[config.mk]
export PLATFORM = ihp-sg13g2
export DESIGN_NAME = chess_clock_ctrl_flat
export DESIGN_NICKNAME = d
export VERILOG_FILES = /design/src/rtl/chess_clock_ctrl_if.sv /design/src/rtl/chess_clock_ctrl.sv /design/src/flat_wrapper.sv
export SDC_FILE = /design/constraint.sdc
export NUM_CORES = 1
export LEC_CHECK = 0
export BUFFER_PORTS_ARGS = -buffer_cell sg13g2_buf_2
export CORE_MARGIN = 25
export CORE_UTILIZATION = 30
export CTS_BUF_LIST = sg13g2_buf_4 sg13g2_buf_8
export DETAILED_ROUTE_END_ITERATION = 7
export GPL_TIMING_DRIVEN = 1
export PLACE_DENSITY = 0.57
export SLEW_MARGIN = 20
export SYNTH_ARGS = -nofsm -noshare
export SYNTH_HDL_FRONTEND = slang
export SYNTH_SLANG_ARGS = --single-unit
[constraint.sdc]
create_clock -name clk -period 2.4 [get_ports clk]
set_clock_uncertainty 0.15 [all_clocks]
set_input_delay 0.12 -clock clk [delete_from_list [all_inputs] [get_ports clk]]
set_output_delay 0.12 -clock clk [all_outputs]
set_load 0.02 [all_outputs]
[src/rtl/chess_clock_ctrl_if.sv]
// Button, set and status bundle between the chess clock core and its neighbours.
// The master drives buttons and set data; the slave (the core) drives time and status.
interface chess_clock_ctrl_if #(
    parameter int NUM_PLAYERS = 2,
    parameter int TIME_W      = 12
);
    localparam int PW = (NUM_PLAYERS > 1) ? $clog2(NUM_PLAYERS) : 1;

    logic                          tick;
    logic                          start_pause;
    logic                          move;
    logic                          set_mode;
    logic                          set_load;
    logic [PW-1:0]                 set_player;
    logic [TIME_W-1:0]             set_value;
    logic                          clear;
    logic [NUM_PLAYERS*TIME_W-1:0] time_flat;
    logic [PW-1:0]                 active_player;
    logic                          running;
    logic                          setting;
    logic                          flag;
    logic [PW-1:0]                 flag_player;

    modport master (
        output tick, start_pause, move, set_mode, set_load, set_player, set_value, clear,
        input  time_flat, active_player, running, setting, flag, flag_player
    );

    modport slave (
        input  tick, start_pause, move, set_mode, set_load, set_player, set_value, clear,
        output time_flat, active_player, running, setting, flag, flag_player
    );
endinterface

[src/rtl/chess_clock_ctrl.sv]
// Multi-player chess clock core: per-player countdown, move switching with
// Fischer increment, pause, time setting and flag-fall detection.
module chess_clock_ctrl #(
    parameter int NUM_PLAYERS  = 2,
    parameter int TIME_W       = 12,
    parameter int DEFAULT_TIME = 300,
    parameter int INCREMENT    = 0
) (
    input  logic               clk,
    input  logic               reset,
    chess_clock_ctrl_if.slave  bus
);
    localparam int PW = (NUM_PLAYERS > 1) ? $clog2(NUM_PLAYERS) : 1;
    localparam logic [TIME_W-1:0] DEF_T  = TIME_W'(DEFAULT_TIME);
    localparam logic [TIME_W-1:0] MAX_T  = {TIME_W{1'b1}};
    localparam logic [PW-1:0]     LAST_P = PW'(NUM_PLAYERS - 1);
    // An increment wider than the counter simply pins the sum at full scale.
    localparam logic [TIME_W:0]   INC_W  = (INCREMENT > (2 ** TIME_W) - 1) ?
                                           {1'b0, MAX_T} : (TIME_W + 1)'(INCREMENT);

    typedef enum logic [2:0] {
        ST_IDLE    = 3'd0,
        ST_SET     = 3'd1,
        ST_RUN     = 3'd2,
        ST_PAUSE   = 3'd3,
        ST_FLAGGED = 3'd4
    } state_t;

    state_t            r_state;
    logic [TIME_W-1:0] r_time [NUM_PLAYERS];
    logic [PW-1:0]     r_active;
    logic [PW-1:0]     r_flag_player;
    logic              r_running;
    logic              r_setting;
    logic              r_flag;
    logic              r_sp_d;
    logic              r_mv_d;
    logic              r_ld_d;

    logic              w_sp_edge;
    logic              w_mv_edge;
    logic              w_ld_edge;
    logic              w_set_ok;
    logic [TIME_W-1:0] w_cur_time;
    logic [TIME_W-1:0] w_dec_time;
    logic [TIME_W:0]   w_sum;
    logic [TIME_W-1:0] w_inc_time;
    logic [PW-1:0]     w_next_p;

    // Edge detects, countdown, saturating increment and next-player selection.
    always_comb begin
        w_sp_edge  = bus.start_pause & ~r_sp_d;
        w_mv_edge  = bus.move        & ~r_mv_d;
        w_ld_edge  = bus.set_load    & ~r_ld_d;
        w_set_ok   = (int'(bus.set_player) < NUM_PLAYERS);
        w_cur_time = r_time[r_active];
        if (bus.tick && (w_cur_time != '0)) begin
            w_dec_time = w_cur_time - TIME_W'(1);
        end else begin
            w_dec_time = w_cur_time;
        end
        w_sum = {1'b0, w_dec_time} + INC_W;
        if (w_sum[TIME_W]) begin
            w_inc_time = MAX_T;
        end else begin
            w_inc_time = w_sum[TIME_W-1:0];
        end
        if (r_active == LAST_P) begin
            w_next_p = '0;
        end else begin
            w_next_p = r_active + PW'(1);
        end
    end

    // One-stage history of the level buttons for rising-edge detection.
    always_ff @(posedge clk or posedge reset) begin
        if (reset) begin
            r_sp_d <= 1'b0;
            r_mv_d <= 1'b0;
            r_ld_d <= 1'b0;
        end else begin
            r_sp_d <= bus.start_pause;
            r_mv_d <= bus.move;
            r_ld_d <= bus.set_load;
        end
    end

    // Game state machine with its registered status outputs and time store.
    always_ff @(posedge clk or posedge reset) begin
        if (reset) begin
            r_state       <= ST_IDLE;
            r_active      <= '0;
            r_flag_player <= '0;
            r_running     <= 1'b0;
            r_setting     <= 1'b0;
            r_flag        <= 1'b0;
            for (int i = 0; i < NUM_PLAYERS; i++) begin
                r_time[i] <= DEF_T;
            end
        end else if (bus.clear) begin
            r_state   <= ST_IDLE;
            r_active  <= '0;
            r_running <= 1'b0;
            r_setting <= 1'b0;
            r_flag    <= 1'b0;
            for (int i = 0; i < NUM_PLAYERS; i++) begin
                r_time[i] <= DEF_T;
            end
        end else begin
            case (r_state)
                ST_IDLE: begin
                    if (bus.set_mode) begin
                        r_state   <= ST_SET;
                        r_setting <= 1'b1;
                    end else if (w_sp_edge) begin
                        r_state   <= ST_RUN;
                        r_running <= 1'b1;
                        r_active  <= '0;
                    end else begin
                        r_state   <= ST_IDLE;
                    end
                end
                ST_SET: begin
                    if (w_ld_edge && w_set_ok) begin
                        r_time[bus.set_player] <= bus.set_value;
                    end
                    if (!bus.set_mode) begin
                        r_state   <= ST_IDLE;
                        r_setting <= 1'b0;
                    end
                end
                ST_RUN: begin
                    r_time[r_active] <= w_dec_time;
                    // A flag in this cycle swallows any move or pause seen with it.
                    if (w_dec_time == '0) begin
                        r_state       <= ST_FLAGGED;
                        r_running     <= 1'b0;
                        r_flag        <= 1'b1;
                        r_flag_player <= r_active;
                    end else begin
                        if (w_mv_edge) begin
                            r_time[r_active] <= w_inc_time;
                            r_active         <= w_next_p;
                        end
                        if (w_sp_edge) begin
                            r_state   <= ST_PAUSE;
                            r_running <= 1'b0;
                        end
                    end
                end
                ST_PAUSE: begin
                    if (w_sp_edge) begin
                        r_state   <= ST_RUN;
                        r_running <= 1'b1;
                    end
                end
                ST_FLAGGED: begin
                    r_state <= ST_FLAGGED;
                end
                default: begin
                    r_state   <= ST_IDLE;
                    r_running <= 1'b0;
                    r_setting <= 1'b0;
                    r_flag    <= 1'b0;
                end
            endcase
        end
    end

    genvar g;
    generate
        for (g = 0; g < NUM_PLAYERS; g++) begin : g_pack
            assign bus.time_flat[g*TIME_W +: TIME_W] = r_time[g];
        end
    endgenerate

    assign bus.active_player = r_active;
    assign bus.running       = r_running;
    assign bus.setting       = r_setting;
    assign bus.flag          = r_flag;
    assign bus.flag_player   = r_flag_player;
endmodule

[src/flat_wrapper.sv]
// flat-port wrapper written by rule: the top's interface ports become plain ports
module chess_clock_ctrl_flat 
#(
    parameter int NUM_PLAYERS  = 2,
    parameter int TIME_W       = 12,
    parameter int DEFAULT_TIME = 300,
    parameter int INCREMENT    = 0
)
  (clk, reset, bus_tick, bus_start_pause, bus_move, bus_set_mode, bus_set_load, bus_set_player, bus_set_value, bus_clear, bus_time_flat, bus_active_player, bus_running, bus_setting, bus_flag, bus_flag_player);
  chess_clock_ctrl_if #(.NUM_PLAYERS(NUM_PLAYERS), .TIME_W(TIME_W)) bus_i ();
  input  logic clk;
  input  logic reset;
  input wire logic [$bits(bus_i.tick)-1:0] bus_tick;
  input wire logic [$bits(bus_i.start_pause)-1:0] bus_start_pause;
  input wire logic [$bits(bus_i.move)-1:0] bus_move;
  input wire logic [$bits(bus_i.set_mode)-1:0] bus_set_mode;
  input wire logic [$bits(bus_i.set_load)-1:0] bus_set_load;
  input wire logic [$bits(bus_i.set_player)-1:0] bus_set_player;
  input wire logic [$bits(bus_i.set_value)-1:0] bus_set_value;
  input wire logic [$bits(bus_i.clear)-1:0] bus_clear;
  output wire logic [$bits(bus_i.time_flat)-1:0] bus_time_flat;
  output wire logic [$bits(bus_i.active_player)-1:0] bus_active_player;
  output wire logic [$bits(bus_i.running)-1:0] bus_running;
  output wire logic [$bits(bus_i.setting)-1:0] bus_setting;
  output wire logic [$bits(bus_i.flag)-1:0] bus_flag;
  output wire logic [$bits(bus_i.flag_player)-1:0] bus_flag_player;
  assign bus_i.tick = bus_tick;
  assign bus_i.start_pause = bus_start_pause;
  assign bus_i.move = bus_move;
  assign bus_i.set_mode = bus_set_mode;
  assign bus_i.set_load = bus_set_load;
  assign bus_i.set_player = bus_set_player;
  assign bus_i.set_value = bus_set_value;
  assign bus_i.clear = bus_clear;
  assign bus_time_flat = bus_i.time_flat;
  assign bus_active_player = bus_i.active_player;
  assign bus_running = bus_i.running;
  assign bus_setting = bus_i.setting;
  assign bus_flag = bus_i.flag;
  assign bus_flag_player = bus_i.flag_player;
  chess_clock_ctrl #(.NUM_PLAYERS(NUM_PLAYERS), .TIME_W(TIME_W), .DEFAULT_TIME(DEFAULT_TIME), .INCREMENT(INCREMENT)) u_core (.clk(clk), .reset(reset), .bus(bus_i));
endmodule
==> results of run 1 <==
[cell usage after synthesis]
library cell     instances
sg13g2_a21o_1            2
sg13g2_a21oi_1          35
sg13g2_a221oi_1          2
sg13g2_a22oi_1          16
sg13g2_and2_1            8
sg13g2_and3_1            1
sg13g2_and4_1            3
sg13g2_buf_1            11
sg13g2_buf_2             3
sg13g2_buf_8             1
sg13g2_dfrbpq_1         35
sg13g2_inv_1            18
sg13g2_inv_4             1
sg13g2_mux2_1            4
sg13g2_nand2_1          26
sg13g2_nand2b_1          6
sg13g2_nand3_1          15
sg13g2_nand3b_1          3
sg13g2_nand4_1           4
sg13g2_nor2_1           37
sg13g2_nor2b_1          18
sg13g2_nor3_1           12
sg13g2_nor4_1            4
sg13g2_nor4_2            1
sg13g2_o21ai_1          54
sg13g2_or2_1             8
sg13g2_or3_1             1
sg13g2_or4_1             2
sg13g2_xnor2_1           2
sg13g2_xor2_1            1
[power groups by stage]
stage               clock (mW)  sequential (mW)  combinational, mW
finish                   0.296            0.883              0.313
global route             0.336            0.889              0.347
CTS                      0.303            0.883              0.315
detailed placement           0            0.892              0.297
global placement             0            0.892              0.298
floorplan                    0            0.896              0.181
[path summary, 6_finish.rpt]
kind,slack (ns),end,cells after the start
max,0.23,u_core.bus.flag_player,10
max reg2reg,0.23,u_core.bus.flag_player,10
min,0.1,u_core.bus.time_flat[16],2
min in group clk,0.14,u_core.bus.time_flat[13],5
max in group asynchronous,1.44,u_core.bus.time_flat[0],4
min reg2reg,0.16,u_core.bus.time_flat[23],2
[layer usage]
metal | part of all wire [%] | routed length (µm)
Metal2 | 49 | 5736
Metal3 | 47 | 5506
Metal4 | 4.1 | 478
Metal5 | 0.14 | 16
[critical path: stages, from the launching register on]
cell	delay [ns]
sg13g2_dfrbpq_1	0.30
sg13g2_buf_1	0.16
sg13g2_buf_1	0.16
sg13g2_nor3_1	0.06
sg13g2_a21oi_1	0.16
sg13g2_or2_1	0.20
sg13g2_and2_1	0.19
sg13g2_a221oi_1	0.17
sg13g2_nor4_2	0.26
sg13g2_nand2_1	0.11
sg13g2_mux2_1	0.14
[metrics by stage]
stage | power [mW] | cell area (µm²) | hold slack (ns)
finish | 1.493 | 5349 | 0.09719
global route | 1.572 | 5349 | 0.1030
CTS | 1.500 | 5349 | 0.09831
detailed placement | 1.189 | 4913 | 0.07145
global placement | 1.190 | 4913 | 0.07045
floorplan | 1.077 | 4416 | 0.002230
[layout make-up]
cell class / instances / area share [%]
multi-input cells: 265 / 46.03
flip-flops and latches: 35 / 32.06
repair buffers: 91 / 16.93
clock buffers: 9 / 2.442
inverters: 19 / 2.035
clock inverters: 5 / 0.5088
[cells by family after synthesis]
group | after synthesis
flip-flops | 35
AO/OA/AOI/OAI | 109
AND/OR/NAND/NOR | 149
buffers and inverters | 34
multiplexers | 4
XOR/XNOR | 3
[timing repair]
| item | in CTS | in global routing |
|---|---|---|
| hold endpoints to repair | 31 | 0 |
| hold buffers | 17 | 0 |
| setup endpoints to repair | 0 | 0 |
==> results.txt, run 1 <==
----------------------------------------------------
[Timing]
  Final clock period utilization by the worst path ... 90.60%
  Final min period ... 2.174 ns
  Max-fanout violation count ... 0
  Headroom to the max-slew limit ... 83.21%
  Achievable Freq ... 459.9 MHz
  Actual slew at the worst max-slew pin ... 0.4211 ns
  Final setup violation count ... 0
  Final Hold Viols ... 0
  Worst setup margin ... 0.2255 ns
  Summed negative setup slack over all endpoints ... 0 ns
  RSZ-0062 raised after global routing ... no
  Count of final max-slew check failures ... 0

[Worst setup path]
  Worst flop-to-flop path startpoint ... u_core.bus.active_player
  First element of the critical path ... u_core.bus.active_player
  Startpoint type of the worst setup path ... register
  Maximum fanout count along the critical path ... 8
  Worst setup path category ... reg -> reg
  Required time worst endpoint ... 2.37 ns
  Arrival time reported for the critical path endpoint ... 2.15 ns
  Category of the worst setup path capture point ... register

[Synthesis]
  Post-synthesis cell area ... 0.004416 mm²
  Share of cell area taken by muxes after synthesis ... 1.644%
  Sequential fraction of the synthesis area ... 38.83%
  Synth Area per Inst ... 13.22 µm²
  Number of register bits inferred by synthesis ... 35
  Post-synthesis cell count ... 334
  Warnings from Yosys ... 1
  Leading cell types by total area after synthesis ... sg13g2_dfrbpq_1, sg13g2_o21ai_1, sg13g2_a21oi_1
  Xor-xnor portion of the synthesized cell area ... 0.9862%
  Post-Synthesis Net Count ... 355
  Library cell occupying the most area in the post-synthesis netlist ... sg13g2_dfrbpq_1
  Post-synth cell types ... 30
  Compound-gate portion of the synthesized area ... 23.45%
  Proportion of netlist area held by the largest area contributor ... 38.83%
  Simple-gate share of the synthesized area ... 29.67%
  Largest family of logic cells by synthesized area ... simple AND/OR/NAND/NOR gates

[Routing]
  Number of remaining DRC errors ... 0
  Wire length per cell ... 27.68 µm
  Via density ... 6.347
  Number of detailed-routing iterations run before antenna repair ... 4
  Total number of vias ... 2,691
  Number of DRC markers in iteration 0 ... 260
  Antenna-violating nets left ... 0
  Final Routed Wirelength ... 11.74 mm

[Global routing]
  Wire length of the first global-routing pass ... 18.31 mm
  GR Util Metal3 ... 9.249%
  Busiest grt layer ... Metal2
  Global-route total usage across every layer ... 5.641%
  Number of global-route vias before repair ... 2,807
  Antenna violations before repair ... 0
  GRT Metal2 Usage ... 13.71%
  Largest net degree at the start of global routing ... 9
  Metal4 Resource Use GR ... 0.09317%
  Remaining global-route overflow ... 0

[Clock network]
  H-tree levels ... 3
  Total number of clock tree sinks ... 35
  Clk Tree Root Cell ... sg13g2_buf_4
  Number of setup buffers added after CTS ... 0
  TritonCTS Buffers ... 9
  Max Buffers Root-to-Sink ... 2
  Number of resized instances in the post-cts repair step ... 0
  Insertion delay of the later-clocked pin in the worst-skew pair ... 0.23 ns
  TritonCTS clock tree ... built
  Register clock-pin slew on the reported worst setup and hold paths ... 0.04 ns

[Power]
  Fraction of power consumed by combinational cells ... 21.0%
  Largest voltage drop on the vdd net ... 0.002595 V
  Cell leakage power ... 564.9 nW
  Total power divided by cell area ... 279.1 mW/mm²
  Switching part of the total power ... 25.37%
  Clk network pwr share ... 19.9%
  Portion of total power attributed to sequential cells ... 59.2%
  Design internal power ... 1.114 mW
  Power spent charging and discharging nets ... 0.3788 mW

[Layout]
  Most common cell after layout, fill and taps aside ... sg13g2_o21ai_1
  Flip-flop count of the largest register after layout ... 24
  Final Core Density ... 37.89%
  Post-layout net count ... 442
  Filler instances ... 953
  Most frequent cells in the layout ... sg13g2_o21ai_1, sg13g2_buf_2, sg13g2_nor2_1, sg13g2_a21oi_1, sg13g2_dfrbpq_1
  Area grow syn2layout ... 21.12%
  Final std cells w/o fill ... 424
  Ant. Diodes ... 0
  Multi-input combinational cell area ... 0.002462 mm²
  Layout cell share with drive strength beyond 1 ... 14.39%
  Area used by sequential logic in the layout ... 0.001715 mm²

[Floorplanning]
  Die outline width ... 171.3 µm
  Std cell rows ... 31
  Core Area ... 0.01412 mm²
  Effective utilization at floorplan ... 31.28%
  Well-tap cell count ... 0
  Die outline area ... 0.02935 mm²
  # IOs ... 50
  Die Ht ... 171.3 µm

[Placement]
  Global placer's final weighted congestion ... 0.5228
  Cells after DPL ... 393
  Worst slack at placement ... 0.2729 ns
  Dpl hpwl ... 9.466 mm
  Port bufs ... 49

[Run status]
  Result of the run ... completed

[Flow run]
  Max_cap viols ... 0

[Hold path]
  Class of the most critical hold timing path ... in -> async

----------------------------------------------------
Note: power is estimated with default switching activity, not from simulation.
==> run 2, diff against run 1 <==
- PLACE_DENSITY: 0.57 -> 0.59
- clock period: 2.4 -> 1.92 ns (I/O delays scaled with it)
==> results.txt, run 2 (synthesized netlist as in run 1, its figures left out) <==
----------------------------------------------------
[Floorplanning]
  Die outline width ... 171.3 µm (unchanged)
  Effective utilization at floorplan ... 31.28% (unchanged)
  Well-tap cell count ... 0 (unchanged)
  Core Area ... 0.01412 mm² (unchanged)
  Std cell rows ... 31 (unchanged)
  # IOs ... 50 (unchanged)
  Die outline area ... 0.02935 mm² (unchanged)
  Die Ht ... 171.3 µm (unchanged)

[Global routing]
  Number of global-route vias before repair ... 2,854 (was 2,807)
  GR Util Metal3 ... 9.105% (was 9.249%)
  Wire length of the first global-routing pass ... 18.74 mm (was 18.31 mm)
  GRT Metal2 Usage ... 14.29% (was 13.71%)
  Antenna violations before repair ... 0 (unchanged)
  Busiest grt layer ... Metal2 (unchanged)
  Remaining global-route overflow ... 0 (unchanged)
  Metal4 Resource Use GR ... 0% (was 0.09317%)
  Largest net degree at the start of global routing ... 9 (unchanged)
  Global-route total usage across every layer ... 5.706% (was 5.641%)

[Clock network]
  Insertion delay of the later-clocked pin in the worst-skew pair ... 0.23 ns (about the same)
  TritonCTS clock tree ... built (unchanged)
  H-tree levels ... 3 (unchanged)
  TritonCTS Buffers ... 9 (unchanged)
  Register clock-pin slew on the reported worst setup and hold paths ... 0.04 ns (about the same)
  Total number of clock tree sinks ... 35 (unchanged)
  Max Buffers Root-to-Sink ... 2 (unchanged)
  Clk Tree Root Cell ... sg13g2_buf_4 (unchanged)

[Layout]
  Ant. Diodes ... 0 (unchanged)
  Final Core Density ... 39.55% (was 37.89%)
  Post-layout net count ... 465 (was 442)
  Area grow syn2layout ... 26.42% (was 21.12%)
  Layout cell share with drive strength beyond 1 ... 17.00% (was 14.39%)
  Filler instances ... 950 (was 953)
  Most frequent cells in the layout ... sg13g2_o21ai_1, sg13g2_buf_2, sg13g2_buf_1, sg13g2_nor2_1, sg13g2_a21oi_1 (was sg13g2_o21ai_1, sg13g2_buf_2, sg13g2_nor2_1, sg13g2_a21oi_1, sg13g2_dfrbpq_1)
  Flip-flop count of the largest register after layout ... 24 (unchanged)
  Final std cells w/o fill ... 447 (was 424)

[Placement]
  Dpl hpwl ... 9.730 mm (was 9.466 mm)
  Cells after DPL ... 411 (was 393)
  Global placer's final weighted congestion ... 0.4974 (was 0.5228)
  Worst slack at placement ... -0.01933 ns (was 0.2729 ns)
  Port bufs ... 49 (unchanged)

[Power]
  Cell leakage power ... 550.4 nW (was 564.9 nW)
  Overall power ... 1.899 mW (was 1.493 mW)
  Total power divided by cell area ... 340.1 mW/mm² (was 279.1 mW/mm²)
  Largest voltage drop on the vdd net ... 0.005626 V (was 0.002595 V)

[Timing]
  Worst setup margin ... 0.1073 ns (was 0.2255 ns)
  Final setup violation count ... 0 (unchanged)
  Max-fanout violation count ... 0 (unchanged)
  Final hold slack ... 0.03766 ns (was 0.09719 ns)
  Final Hold Viols ... 0 (unchanged)
  Headroom to the max-slew limit ... 87.62% (was 83.21%)
  Count of final max-slew check failures ... 0 (unchanged)
  RSZ-0062 raised after global routing ... yes (was no)
  Actual slew at the worst max-slew pin ... 0.3104 ns (was 0.4211 ns)
  Achievable Freq ... 551.7 MHz (was 459.9 MHz)
  Final clock period utilization by the worst path ... 94.41% (was 90.60%)
  Final min period ... 1.813 ns (was 2.174 ns)

[Worst setup path]
  R2R setup slack ... 0.11 ns (was 0.23 ns)
  Startpoint type of the worst setup path ... register (unchanged)
  Worst setup path category ... reg -> reg (unchanged)
  Maximum fanout count along the critical path ... 6 (was 8)
  Category of the worst setup path capture point ... register (unchanged)
  Required time worst endpoint ... 1.89 ns (was 2.37 ns)
  Arrival time reported for the critical path endpoint ... 1.78 ns (was 2.15 ns)

[Routing]
  Number of DRC markers in iteration 0 ... 192 (was 260)
  Final Routed Wirelength ... 12.18 mm (was 11.74 mm)
  Number of detailed-routing iterations run before antenna repair ... 4 (unchanged)
  Antenna-violating nets left ... 0 (unchanged)
  Via density ... 6.461 (was 6.347)
  Total number of vias ... 2,888 (was 2,691)
  Number of remaining DRC errors ... 0 (unchanged)
  Wire length per cell ... 27.26 µm (was 27.68 µm)

[Hold path]
  Class of the most critical hold timing path ... in -> reg (was in -> async)

[Flow run]
  Max_cap viols ... 0 (unchanged)

[Run status]
  Result of the run ... completed (unchanged)

----------------------------------------------------
run 2: worst paths after layout:
kind                                           from                       end  cells after the start
min in group asynchronous                     reset             u_core.r_mv_d                      3
max in group asynchronous                     reset  u_core.bus.time_flat[23]                      5
max reg2reg                 u_core.bus.time_flat[0]    u_core.bus.flag_player                     10
min reg2reg                u_core.bus.time_flat[23]  u_core.bus.time_flat[23]                      2
min                                  bus_set_player   u_core.bus.time_flat[4]                      4
max                         u_core.bus.time_flat[0]    u_core.bus.flag_player                     10
run 2: layout make-up:
type	instances	area (µm²)	share of cell area, %
timing repair buffer	114	1089	19.50
inverter	19	108.9	1.950
multi-input combinational	265	2509	44.95
clock buffer	9	130.6	2.340
clock inverter	5	27.22	0.4875
sequential	35	1718	30.78
run 2: per-stage QoR:
step / TNS, ns / instance area, µm²
floorplan: 0 / 4416
global placement: 0 / 5044
detailed placement: -0.01933 / 5044
CTS: 0 / 5492
global route: -0.01396 / 5583
finish: 0 / 5583
run 2: routing by layer:
| layer | wire length, µm | share of wire [%] |
|---|---|---|
| Metal2 | 6153 | 51 |
| Metal3 | 5479 | 45 |
| Metal4 | 537 | 4.4 |
| Metal5 | 14 | 0.11 |
run 2: worst max-delay path: stages (launching register included):
cell             delay [ns]
sg13g2_dfrbpq_1        0.18
sg13g2_nor2_1          0.11
sg13g2_nand4_1         0.21
sg13g2_a221oi_1        0.19
sg13g2_buf_2           0.14
sg13g2_and4_1          0.16
sg13g2_nor4_1          0.05
sg13g2_buf_1           0.10
sg13g2_nor4_2          0.19
sg13g2_nand2_1         0.10
sg13g2_mux2_1          0.14
run 2: what timing repair did:
item / 4_1_cts / 5_1_grt
pin swaps: 1 / 7
hold buffers: 17 / 1
setup buffers: 1 / 3
gates resized for setup: 2 / 13
endpoints found under the setup margin: 3 / 15
endpoints found under the hold margin: 30 / 1
gates cloned: 0 / 0
run 2: power breakdown:
group	switching, mW	internal, mW
registers	0.0394	1.06
clock network	0.193	0.180
logic	0.256	0.170
total	0.489	1.41
==> run 3, diff against run 2 <==
- ABC_AREA: not set -> 1
==> results.txt, run 3 <==
----------------------------------------------------
[Floorplanning]
  Die outline width ... 166.5 µm (was 171.3 µm)
  Std cell rows ... 30 (was 31)
  Die outline area ... 0.02773 mm² (was 0.02935 mm²)
  Effective utilization at floorplan ... 31.05% (was 31.28%)
  Well-tap cell count ... 0 (unchanged)
  Die Ht ... 166.5 µm (was 171.3 µm)
  Core Area ... 0.01312 mm² (was 0.01412 mm²)
  # IOs ... 50 (unchanged)

[Synthesis]
  Post-synth top cells ... sg13g2_nand2_1, sg13g2_inv_1, sg13g2_nor2_1, sg13g2_dfrbpq_1, sg13g2_o21ai_1 (was sg13g2_o21ai_1, sg13g2_nor2_1, sg13g2_a21oi_1, sg13g2_dfrbpq_1, sg13g2_nand2_1)
  Post-synthesis cell count ... 322 (was 334)
  Post-Synthesis Net Count ... 343 (was 355)
  Library cell occupying the most area in the post-synthesis netlist ... sg13g2_dfrbpq_1 (unchanged)
  Synth Area per Inst ... 12.65 µm² (was 13.22 µm²)
  Post-synth cell types ... 25 (was 30)
  Leading register cell type out of synthesis ... sg13g2_dfrbpq_1 (unchanged)
  Post-synthesis cell area ... 0.004073 mm² (was 0.004416 mm²)
  Count leader, synth ... sg13g2_nand2_1 (was sg13g2_o21ai_1)
  Proportion of netlist area held by the largest area contributor ... 42.10% (was 38.83%)
  Sequential fraction of the synthesis area ... 42.10% (was 38.83%)
  Leading cell types by total area after synthesis ... sg13g2_dfrbpq_1, sg13g2_nand2_1, sg13g2_o21ai_1 (was sg13g2_dfrbpq_1, sg13g2_o21ai_1, sg13g2_a21oi_1)
  Number of register bits inferred by synthesis ... 35 (unchanged)
  Warnings from Yosys ... 1 (unchanged)

[Layout]
  Post-layout net count ... 470 (was 465)
  Final std cells w/o fill ... 452 (was 447)
  Most common cell after layout, fill and taps aside ... sg13g2_inv_1
  Ant. Diodes ... 0 (unchanged)
  Area grow syn2layout ... 32.65% (was 26.42%)
  Multi-input combinational cell area ... 0.002094 mm² (was 0.002509 mm²)
  Layout cell share with drive strength beyond 1 ... 21.46% (was 17.00%)
  Area used by sequential logic in the layout ... 0.001716 mm² (was 0.001718 mm²)
  Most frequent cells in the layout ... sg13g2_inv_1, sg13g2_buf_1, sg13g2_nand2_1, sg13g2_buf_2, sg13g2_nor2_1 (was sg13g2_o21ai_1, sg13g2_buf_2, sg13g2_buf_1, sg13g2_nor2_1, sg13g2_a21oi_1)
  Final Core Density ... 41.19% (was 39.55%)
  Flip-flop count of the largest register after layout ... 24 (unchanged)
  Filler instances ... 878 (was 950)

[Routing]
  Total number of vias ... 2,522 (was 2,888)
  Final Routed Wirelength ... 10.72 mm (was 12.18 mm)
  Number of remaining DRC errors ... 0 (unchanged)
  Via density ... 5.580 (was 6.461)
  Number of DRC markers in iteration 0 ... 201 (was 192)
  Antenna-violating nets left ... 0 (unchanged)
  Number of detailed-routing iterations run before antenna repair ... 4 (unchanged)
  Wire length per cell ... 23.71 µm (was 27.26 µm)

[Run status]
  Result of the run ... complete, but fails checks (was completed)
  Violated checks ... negative setup slack

[Worst setup path]
  Required time worst endpoint ... 1.86 ns (was 1.89 ns)
  Capturing point of the worst reg2reg path ... u_core.bus.flag_player (unchanged)
  Worst flop-to-flop path startpoint ... u_core.bus.active_player (was u_core.bus.time_flat[0])
  Category of the worst setup path capture point ... register (unchanged)
  Maximum fanout count along the critical path ... 8 (was 6)
  Worst setup path category ... reg -> reg (unchanged)
  R2R setup slack ... -0.03 ns (was 0.11 ns)
  Length in cells of the worst reg-to-reg path ... 17 (was 10)
  Startpoint type of the worst setup path ... register (unchanged)
  Arrival time reported for the critical path endpoint ... 1.90 ns (was 1.78 ns)

[Clock network]
  Total number of clock tree sinks ... 35 (unchanged)
  H-tree levels ... 3 (unchanged)
  Max Buffers Root-to-Sink ... 2 (unchanged)
  Clk Tree Root Cell ... sg13g2_buf_4 (unchanged)
  TritonCTS clock tree ... built (unchanged)
  Insertion delay of the later-clocked pin in the worst-skew pair ... 0.23 ns (about the same)
  Register clock-pin slew on the reported worst setup and hold paths ... 0.05 ns (was 0.04 ns)
  TritonCTS Buffers ... 9 (unchanged)

[Power]
  Largest voltage drop on the vdd net ... 0.004184 V (was 0.005626 V)
  Total power divided by cell area ... 367.6 mW/mm² (was 340.1 mW/mm²)
  Cell leakage power ... 500.2 nW (was 550.4 nW)

[Timing]
  Final setup violation count ... 2 (was 0)
  Achievable Freq ... 511.6 MHz (was 551.7 MHz)
  Summed negative setup slack over all endpoints ... -0.05558 ns (was 0 ns)
  Count of final max-slew check failures ... 0 (unchanged)
  Max-fanout violation count ... 0 (unchanged)
  Final Hold Viols ... 0 (unchanged)
  Headroom to the max-slew limit ... 89.99% (was 87.62%)
  RSZ-0062 raised after global routing ... yes (unchanged)
  Final clock period utilization by the worst path ... 101.8% (was 94.41%)
  Worst setup margin ... -0.03455 ns (was 0.1073 ns)
  Actual slew at the worst max-slew pin ... 0.2511 ns (was 0.3104 ns)
  Final min period ... 1.955 ns (was 1.813 ns)

[Hold path]
  Class of the most critical hold timing path ... in -> reg (unchanged)
  Destination of the worst hold path ... u_core.bus.time_flat[17] (was u_core.bus.time_flat[4])
  Hold path cells ... 4 (unchanged)
  Startpoint of the tightest hold check path ... bus_set_value[5] (was bus_set_player)

[Global routing]
  Global-route total usage across every layer ... 5.174% (was 5.706%)
  Antenna violations before repair ... 0 (unchanged)
  Wire length of the first global-routing pass ... 16.25 mm (was 18.74 mm)
  Largest net degree at the start of global routing ... 9 (unchanged)
  Number of global-route vias before repair ... 2,563 (was 2,854)
  Remaining global-route overflow ... 0 (unchanged)

[Placement]
  Global placer's final weighted congestion ... 0.4873 (was 0.4974)
  Cells after DPL ... 403 (was 411)
  Port bufs ... 49 (unchanged)
  Dpl hpwl ... 8.588 mm (was 9.730 mm)

[Flow run]
  Max_cap viols ... 0 (unchanged)

----------------------------------------------------
==> run 3: cell type report <==
class                           instances  area share (%)
Clock inverter                          5          0.5037
Sequential cell                        35           31.77
Clock buffer                            9           2.418
Multi-Input combinational cell        230           38.75
Timing Repair Buffer                  122           21.32
Inverter                               51           5.238
==> run 3: cell families after synthesis <==
family          Yosys count  synth area share, %
compound gates           65                16.11
simple gates            161                31.54
flops                    35                42.10
buf+inv                  57                8.821
xor+xnor                  4                1.426
==> run 3: worst max-delay path, stage by stage, from the launching register on <==
cell and delay, ns:
sg13g2_dfrbpq_2 0.22, sg13g2_inv_4 0.06, sg13g2_buf_1 0.07, sg13g2_nand2_1 0.04
sg13g2_nand2_2 0.07, sg13g2_nand2_2 0.05, sg13g2_nor2_2 0.04, sg13g2_nand2_1 0.03
sg13g2_nand3_1 0.12, sg13g2_nor2_2 0.12, sg13g2_nand3_1 0.13, sg13g2_buf_2 0.12
sg13g2_nor2_2 0.09, sg13g2_nand3_1 0.11, sg13g2_nand2_2 0.07, sg13g2_nand3_1 0.11
sg13g2_buf_4 0.11, sg13g2_o21ai_1 0.10
==> run 3: layer usage <==
| metal | vias up | routed length, µm | track usage (%) |
|---|---|---|---|
| Metal2 | 1117 | 5426 | 12.66 |
| Metal4 | 2 | 519 | 0 |
| Metal5 | - | 21 | 0 |
| Metal1 | 1338 | - | - |
| Metal3 | 65 | 4750 | 8.485 |
==> run 3: worst max-delay path by stage <==
stage,depth (start not counted),startpoint,to
after floorplan,15,u_core.bus.active_player,u_core.bus.active_player
after global placement,15,u_core.bus.active_player,u_core.bus.active_player
after detailed placement,13,u_core.bus.active_player,u_core.bus.flag_player
after CTS,16,u_core.bus.active_player,u_core.bus.flag_player
after global routing,17,u_core.bus.active_player,u_core.bus.flag_player
final,17,u_core.bus.active_player,u_core.bus.flag_player
==> run 3: stage by stage <==
stage | hold WS, ns | cell area [µm²] | setup slack, ns | power [mW]
finish | 0.01608 | 5403 | -0.03455 | 1.986
detailed placement | 0.04704 | 4727 | -0.1099 | 1.580
global route | 0.004978 | 5403 | -0.1324 | 2.099
floorplan | -0.02177 | 4073 | 0.01924 | 1.396
global placement | 0.04336 | 4727 | 0.008748 | 1.574
CTS | 0.005078 | 5153 | 0.01690 | 1.966
==> run 3: repair_timing <==
item                                    in CTS  in global routing
hold buffers                                14                  0
gates resized for setup                      4                 29
pin swaps                                    2                 14
gates cloned                                 0                  0
endpoints found under the setup margin       7                 11
endpoints found under the hold margin       19                  0
setup buffers                                3                 18
==> run 3: power by group <==
part	internal, mW	total (mW)	switching [mW]
combinational	0.198	0.502	0.304
clock	0.180	0.362	0.182
sequential	1.09	1.12	0.0355
total	1.46	1.99	0.522
